===== src/rtl/mc_cpu_pkg.sv =====
// Shared types and constants for the multi-cycle MIPS-subset core:
// FSM states, opcode/funct encodings and the ALU operation set.
package mc_cpu_pkg;

   localparam int WORD_W = 32;

   typedef enum logic [2:0] {
      S_FETCH,
      S_DECODE,
      S_EXEC,
      S_MEM,
      S_WB,
      S_HALT
   } state_t;

   typedef enum logic [2:0] {
      ALU_ADD,
      ALU_SUB,
      ALU_AND,
      ALU_OR,
      ALU_SLT
   } alu_op_t;

   localparam logic [5:0] OP_RTYPE = 6'h00;
   localparam logic [5:0] OP_ADDI  = 6'h08;
   localparam logic [5:0] OP_LW    = 6'h23;
   localparam logic [5:0] OP_SW    = 6'h2B;
   localparam logic [5:0] OP_BEQ   = 6'h04;
   localparam logic [5:0] OP_BNE   = 6'h05;
   localparam logic [5:0] OP_J     = 6'h02;

   localparam logic [5:0] FN_ADD = 6'h20;
   localparam logic [5:0] FN_SUB = 6'h22;
   localparam logic [5:0] FN_AND = 6'h24;
   localparam logic [5:0] FN_OR  = 6'h25;
   localparam logic [5:0] FN_SLT = 6'h2A;

   function automatic logic [WORD_W-1:0] sext16(input logic [15:0] imm);
      return {{(WORD_W-16){imm[15]}}, imm};
   endfunction

endpackage


===== src/rtl/mc_reg_file.sv =====
// General-purpose register file: two combinational read ports, one
// synchronous write port, register 0 hardwired to zero.
module mc_reg_file
   import mc_cpu_pkg::*;
#(
   parameter int RF_DEPTH = 32,
   parameter int AW       = $clog2(RF_DEPTH)
)(
   input  logic              clk_i,
   input  logic              rst_i,
   input  logic [AW-1:0]     ra1,
   input  logic [AW-1:0]     ra2,
   output logic [WORD_W-1:0] rd1,
   output logic [WORD_W-1:0] rd2,
   input  logic              we,
   input  logic [AW-1:0]     wa,
   input  logic [WORD_W-1:0] wd
);

   logic [WORD_W-1:0] regs [RF_DEPTH];

   always_ff @(posedge clk_i or posedge rst_i) begin
      if (rst_i) begin
         for (int i = 0; i < RF_DEPTH; i++) regs[i] <= '0;
      end else if (we && (wa != '0)) begin
         regs[wa] <= wd;
      end
   end

   assign rd1 = (ra1 == '0) ? '0 : regs[ra1];
   assign rd2 = (ra2 == '0) ? '0 : regs[ra2];

endmodule


===== src/rtl/multi_cycle_cpu.sv =====
// Multi-cycle MIPS-subset core sharing one req/ready memory port for fetch and data.
// Define PERF_CNT_EN to add cycle, retired-instruction and stall counters.
module multi_cycle_cpu
   import mc_cpu_pkg::*;
#(
   parameter logic [WORD_W-1:0] RESET_PC = 32'h0000_0000,
   parameter int                RF_DEPTH = 32,
   parameter int                MAX_WAIT = 0
)(
   input  logic              clk_i,
   input  logic              rst_i,
   output logic              mem_req_o,
   output logic              mem_we_o,
   output logic [WORD_W-1:0] mem_addr_o,
   output logic [WORD_W-1:0] mem_wdata_o,
   input  logic [WORD_W-1:0] mem_rdata_i,
   input  logic              mem_ready_i,
   output logic [WORD_W-1:0] pc_o,
   output logic              halt_o,
   output logic              retire_o
`ifdef PERF_CNT_EN
   ,
   output logic [31:0]       cyc_cnt_o,
   output logic [31:0]       instret_o,
   output logic [31:0]       stall_cnt_o
`endif
);

   localparam int AW = $clog2(RF_DEPTH);

   state_t                   state, state_nxt;
   alu_op_t                  alu_op;
   logic [WORD_W-1:0]        pc, pc_nxt, pc4, ir, a_r, b_r, alu_r, mdr;
   logic [WORD_W-1:0]        alu_res, sext, rd1, rd2, wb_data;
   logic signed [WORD_W-1:0] op_a, op_b;
   logic [5:0]               op, funct;
   logic [AW-1:0]            wb_addr;
   logic [31:0]              wait_cnt;
   logic                     legal, taken, xfer, stall, timeout;
   logic                     retire_nxt, rf_we, mem_start;

   assign op      = ir[31:26];
   assign funct   = ir[5:0];
   assign sext    = sext16(ir[15:0]);
   assign xfer    = mem_req_o & mem_ready_i;
   assign stall   = mem_req_o & ~mem_ready_i;
   assign timeout = (MAX_WAIT != 0) && stall && (wait_cnt >= 32'(MAX_WAIT));
   assign pc_o    = pc;
   assign halt_o  = (state == S_HALT);

   mc_reg_file #(.RF_DEPTH(RF_DEPTH), .AW(AW)) u_rf (
      .clk_i (clk_i),
      .rst_i (rst_i),
      .ra1   (ir[21 +: AW]),
      .ra2   (ir[16 +: AW]),
      .rd1   (rd1),
      .rd2   (rd2),
      .we    (rf_we),
      .wa    (wb_addr),
      .wd    (wb_data)
   );

   always_comb begin
      alu_op = ALU_ADD;
      legal  = 1'b1;
      case (op)
         OP_RTYPE: begin
            case (funct)
               FN_ADD:  alu_op = ALU_ADD;
               FN_SUB:  alu_op = ALU_SUB;
               FN_AND:  alu_op = ALU_AND;
               FN_OR:   alu_op = ALU_OR;
               FN_SLT:  alu_op = ALU_SLT;
               default: legal  = 1'b0;
            endcase
         end
         OP_ADDI, OP_LW, OP_SW, OP_BEQ, OP_BNE, OP_J: alu_op = ALU_ADD;
         default: legal = 1'b0;
      endcase
   end

   // Inline ALU; immediate forms take the sign-extended imm16 as operand B
   assign op_a = a_r;
   assign op_b = (op == OP_RTYPE) ? b_r : sext;

   always_comb begin
      alu_res = '0;
      case (alu_op)
         ALU_ADD: alu_res = op_a + op_b;
         ALU_SUB: alu_res = op_a - op_b;
         ALU_AND: alu_res = op_a & op_b;
         ALU_OR:  alu_res = op_a | op_b;
         ALU_SLT: alu_res = {{(WORD_W-1){1'b0}}, (op_a < op_b)};
         default: alu_res = '0;
      endcase
   end

   assign taken   = (op == OP_BEQ) ? (a_r == b_r) : (a_r != b_r);
   assign wb_addr = (op == OP_RTYPE) ? ir[11 +: AW] : ir[16 +: AW];
   assign wb_data = (op == OP_LW) ? mdr : alu_r;

   always_ff @(posedge clk_i or posedge rst_i) begin
      if (rst_i) state <= S_FETCH;
      else       state <= state_nxt;
   end

   always_comb begin
      state_nxt  = state;
      pc_nxt     = pc;
      retire_nxt = 1'b0;
      rf_we      = 1'b0;
      case (state)
         S_FETCH: begin
            if (timeout)   state_nxt = S_HALT;
            else if (xfer) state_nxt = S_DECODE;
         end
         S_DECODE: begin
            if (!legal) begin
               state_nxt = S_HALT;
            end else if (op == OP_J) begin
               pc_nxt     = {pc4[WORD_W-1:28], ir[25:0], 2'b00};
               retire_nxt = 1'b1;
               state_nxt  = S_FETCH;
            end else begin
               state_nxt = S_EXEC;
            end
         end
         S_EXEC: begin
            if (op == OP_BEQ || op == OP_BNE) begin
               pc_nxt     = taken ? pc4 + (sext << 2) : pc4;
               retire_nxt = 1'b1;
               state_nxt  = S_FETCH;
            end else if (op == OP_LW || op == OP_SW) begin
               state_nxt = S_MEM;
            end else begin
               state_nxt = S_WB;
            end
         end
         S_MEM: begin
            if (timeout) begin
               state_nxt = S_HALT;
            end else if (xfer) begin
               if (op == OP_SW) begin
                  pc_nxt     = pc4;
                  retire_nxt = 1'b1;
                  state_nxt  = S_FETCH;
               end else begin
                  state_nxt = S_WB;
               end
            end
         end
         S_WB: begin
            rf_we      = 1'b1;
            pc_nxt     = pc4;
            retire_nxt = 1'b1;
            state_nxt  = S_FETCH;
         end
         S_HALT:  state_nxt = S_HALT;
         default: state_nxt = S_HALT;
      endcase
   end

   // A new request is launched on entry to FETCH/MEM, or out of the idle reset cycle
   assign mem_start = ((state_nxt == S_FETCH) || (state_nxt == S_MEM)) &&
                      ((state_nxt != state) || !mem_req_o);

   always_ff @(posedge clk_i or posedge rst_i) begin
      if (rst_i) begin
         pc          <= RESET_PC;
         ir          <= '0;
         retire_o    <= 1'b0;
         wait_cnt    <= '0;
         mem_req_o   <= 1'b0;
         mem_we_o    <= 1'b0;
         mem_addr_o  <= '0;
         mem_wdata_o <= '0;
      end else begin
         pc       <= pc_nxt;
         retire_o <= retire_nxt;
         wait_cnt <= stall ? wait_cnt + 32'd1 : '0;
         if (state == S_FETCH && xfer) ir <= mem_rdata_i;
         if (mem_start) begin
            mem_req_o <= 1'b1;
            if (state_nxt == S_MEM) begin
               mem_we_o    <= (op == OP_SW);
               mem_addr_o  <= {alu_res[WORD_W-1:2], 2'b00};
               mem_wdata_o <= b_r;
            end else begin
               mem_we_o    <= 1'b0;
               mem_addr_o  <= {pc_nxt[WORD_W-1:2], 2'b00};
            end
         end else if (xfer || state_nxt == S_HALT) begin
            mem_req_o <= 1'b0;
            mem_we_o  <= 1'b0;
         end
      end
   end

   // Datapath holding registers, only meaningful once their state has loaded them
   always_ff @(posedge clk_i) begin
      if (state == S_FETCH && xfer) pc4 <= pc + 32'd4;
      if (state == S_DECODE) begin
         a_r <= rd1;
         b_r <= rd2;
      end
      if (state == S_EXEC) alu_r <= alu_res;
      if (state == S_MEM && xfer) mdr <= mem_rdata_i;
   end

`ifdef PERF_CNT_EN
   always_ff @(posedge clk_i or posedge rst_i) begin
      if (rst_i) begin
         cyc_cnt_o   <= '0;
         instret_o   <= '0;
         stall_cnt_o <= '0;
      end else if (state != S_HALT) begin
         cyc_cnt_o <= cyc_cnt_o + 32'd1;
         if (retire_o) instret_o   <= instret_o + 32'd1;
         if (stall)    stall_cnt_o <= stall_cnt_o + 32'd1;
      end
   end
`endif

endmodule


===== config.mk =====
export PLATFORM = ihp-sg13g2
export DESIGN_NAME = multi_cycle_cpu
export DESIGN_NICKNAME = d
export VERILOG_FILES = /design/src/rtl/mc_cpu_pkg.sv /design/src/rtl/mc_reg_file.sv /design/src/rtl/multi_cycle_cpu.sv
export SDC_FILE = /design/constraint.sdc
export NUM_CORES = 2
export LEC_CHECK = 0
export ABC_CLOCK_PERIOD_IN_PS = 20600
export BUFFER_PORTS_ARGS = -buffer_cell sg13g2_buf_2
export CAP_MARGIN = 20
export CORE_ASPECT_RATIO = 0.8
export CORE_UTILIZATION = 35
export DETAILED_ROUTE_END_ITERATION = 7
export PLACE_DENSITY = 0.6
export SYNTH_ARGS = -nofsm -noshare
export SYNTH_HDL_FRONTEND = slang
export SYNTH_SLANG_ARGS = --single-unit

===== constraint.sdc =====
create_clock -name clk_i -period 20.6 [get_ports clk_i]
set_input_delay 3.09 -clock clk_i [delete_from_list [all_inputs] [get_ports clk_i]]
set_output_delay 3.09 -clock clk_i [all_outputs]
set_load 0.005 [all_outputs]

==> results.py <==
metrics = {
    "synth": {
        "yosysTopAreaCell": "dfrbpq_1",
        "synth_flop_cell": "dfrbpq_1",
        "synth_compound_area_share_pct": 13.4,
        "yosys.area_share.xor_xnor_pct": 1.88,
        "syn_area_um2": 132000,
        "netlist_top_cells_count": "o21ai_1, dfrbpq_1, nand2_1",
        "seq_area_frac_synth_pct": 47.8,
        "synth.top_cell.area_share_pct": 47.8,
        "synth.distinct_cells": 40,
        "synth.most_common_cell": "o21ai_1",
        "syn-instance-count": 7118,
        "ys_top_cells_by_area": "dfrbpq_1, mux4_1, o21ai_1",
        "synth-seq-cells": 1284,
        "synth.area.mux_share_pct": 19.0,
        "ys_warn_count": 1,
        "avgSynthCellArea_um2": 18.5,
        "synth-simple-area-share_pct": 12.0,
        "synth_comb_area_leader": "multiplexers",
    },
    "global_route": {
        "grt_max_degree": 17,
        "grtUsagemetal3_pct": 19.5,
        "grt_pass1_wl_um": 495000,
        "gr-max-usage-layer": "Metal2",
        "grt_pass1_vias": 57800,
        "antenna_found_initial": 4,
        "grtUsagemetal2_pct": 21.5,
        "use_metal4_pct": 0.217,
        "overflow": 0,
        "grtUsageTotal_pct": 10.3,
    },
    "timing": {
        "rsz0062_at_grt": "false",
        "fin_worst_skew_ps": 20.2,
        "setup_violations": 0,
        "fanout_violations": 1,
        "final_max_slew_viol_count": 0,
        "timing.final.crit_period_ps": 5250,
        "fin_crit_sh_pct": 25.5,
        "hold_viol_final": 0,
        "fmax_ghz": 0.190,
        "slew-limit-headroom_pct": 51.9,
        "tightest_slew_ps": 1210,
        "tns_ps": 0,
    },
    "setup_path": {
        "worstReg2RegEnd": "mem_addr_o[26]",
        "worst-setup-path-type": "in2async",
        "rrSetupSlack_ps": 15960,
        "crit-reg2reg-launch": "ir[28]",
        "worstSetupStartpointType": "primary input",
        "timing.critical_path.arrival_ps": 5520,
        "r2r_cells": 18,
        "crit_fanout": 8,
        "endpoint_kind": "async pin",
        "worstPathRequired_ps": 20870,
    },
    "min_path": {
        "hold_class": "reg2reg",
        "holdPathStages": 2,
        "worstHoldStart": "a_r[16]",
        "whs_endpoint": "a_r[16]",
    },
    "die": {
        "die_h_um": 584,
        "taps": 0,
        "initial_core_util_pct": 35.3,
        "core_area_um2": 373000,
        "row_count": 144,
        "dieWidth_um": 721,
        "io_pins": 135,
        "die_area_um2": 421000,
    },
    "cts": {
        "htree_levels": 5,
        "clk_latency_ps": 450,
        "clkSinkCount": 1284,
        "postCtsSetupBuffers": 0,
        "root_buffer": "buf_16",
        "clkTransAtPathRegs_ps": 20,
        "numCtsBuffers": 210,
        "cts_hold_buf": 0,
        "cts_resized": 0,
        "clk_path_buf_depth": 4,
        "cts_tree": "done",
    },
    "power": {
        "finalPower_mw": 5.71,
        "irDropWorstVdd_mv": 1.79,
        "power_density_nw_per_um2": 39.6,
        "leakagePower_nw": 15200,
    },
    "layout": {
        "final_nets": 7800,
        "area_growth_pct": 9.53,
        "post-route-util_pct": 38.7,
        "drive_above_1_share_pct": 4.71,
        "fin_cells": 7765,
        "antenna_cells": 0,
    },
    "drt": {
        "drt-initial-drc-count": 3964,
        "first_pass_iters": 5,
        "vias_per_cell": 7.49,
        "antenna_left": 0,
        "via_count": 58100,
        "wl_per_cell_um": 45.1,
        "drc": 0,
        "drt-total-wl_um": 351000,
    },
    "place": {
        "gp_congestion": 0.508,
        "port_buffers": 132,
        "post-dp-hpwl_um": 277000,
        "placed_cells": 7553,
    },
    "flow_run": {
        "drv_cap": 0,
    },
    "run_status": {
        "violations": "fanout limit",
        "status": "finished, violations left",
    },
}
how the worst max path moves through the flow:
stage | from | end | cells after the start
after floorplan | rst_i | ir[0] | 1
after global placement | rst_i | mem_wdata_o[27] | 11
final | rst_i | u_rf.regs[184] | 11
after global routing | rst_i | mem_wdata_o[18] | 11
after detailed placement | rst_i | u_rf.regs[184] | 11
after CTS | rst_i | u_rf.regs[184] | 11
cell usage in the layout, fill, tap and decap left out, types with 54 or more instances in the layout:
cell type	n
o21ai_1	1361
dfrbpq_1	1284
nand2_1	1231
buf_1	1047
mux4_1	546
a21oi_1	239
mux2_1	232
nor2_1	214
buf_16	211
tiehi	160
inv_1	141
buf_2	132
xnor2_1	122
a22oi_1	115
nand2b_1	94
nand3_1	83
a221oi_1	76
and2_1	68
or2_1	59
nor2b_1	58
a21o_1	56
nor3_1	54
final cells by class:
class | count | area [um^2]
clock buffer | 211 | 9570
fill | 22400 | 229000
sequential | 1284 | 62900
inverter | 143 | 782
multi-input combinational | 4785 | 61000
timing repair buffer | 1179 | 8800
clock inverter | 1 | 10.9
tie | 162 | 1180
metal layers:
layer,wire length [um],up-vias
Metal1,-,27800
Metal5,875,-
Metal4,12900,62
Metal2,156000,28400
Metal3,181000,1815
critical path: stages:
cell and delay [ps]:
buf_2 60, inv_2 80, buf_1 240, buf_1 270, buf_1 280, buf_1 290, buf_1 270, buf_1 190
buf_1 240, buf_1 260, buf_1 230
flip-flops by register name (all words and copies together), names as in the netlist:
| register | flops |
|---|---|
| retire_o | 1 |
| mdr | 32 |
| alu_r | 32 |
| a_r | 32 |
| mem_req_o | 1 |
| state | 3 |
| pc4 | 32 |
| b_r | 32 |
| mem_wdata_o | 32 |
| ir | 32 |
| pc_o | 32 |
| u_rf.regs | 992 |
| mem_we_o | 1 |
| mem_addr_o | 30 |
cells by family (layout without fill, tap and decap cells):
group	count (synthesis)	in the layout
buffers and inverters	1047	1534
XOR/XNOR	171	171
AO/OA/AOI/OAI	1852	1852
AND/OR/NAND/NOR	1982	1982
multiplexers	780	780
other	2	162
flip-flops	1284	1284
through the flow:
| stage | area [um^2] | hold WS (ps) | setup WS, ps |
|---|---|---|---|
| after floorplan | 133000 | 270 | 7870 |
| after global placement | 135000 | 279 | 14940 |
| after detailed placement | 135000 | 286 | 14880 |
| after CTS | 144000 | 292 | 15470 |
| after global routing | 144000 | 304 | 15270 |
| final | 144000 | 292 | 15350 |
power breakdown:
group	internal [mW]	switching, mW
clock	1.49	0.798
combinational	0.00700	0.0384
sequential	3.36	0
total	4.86	0.836
Power figures use the tool's default switching activity.
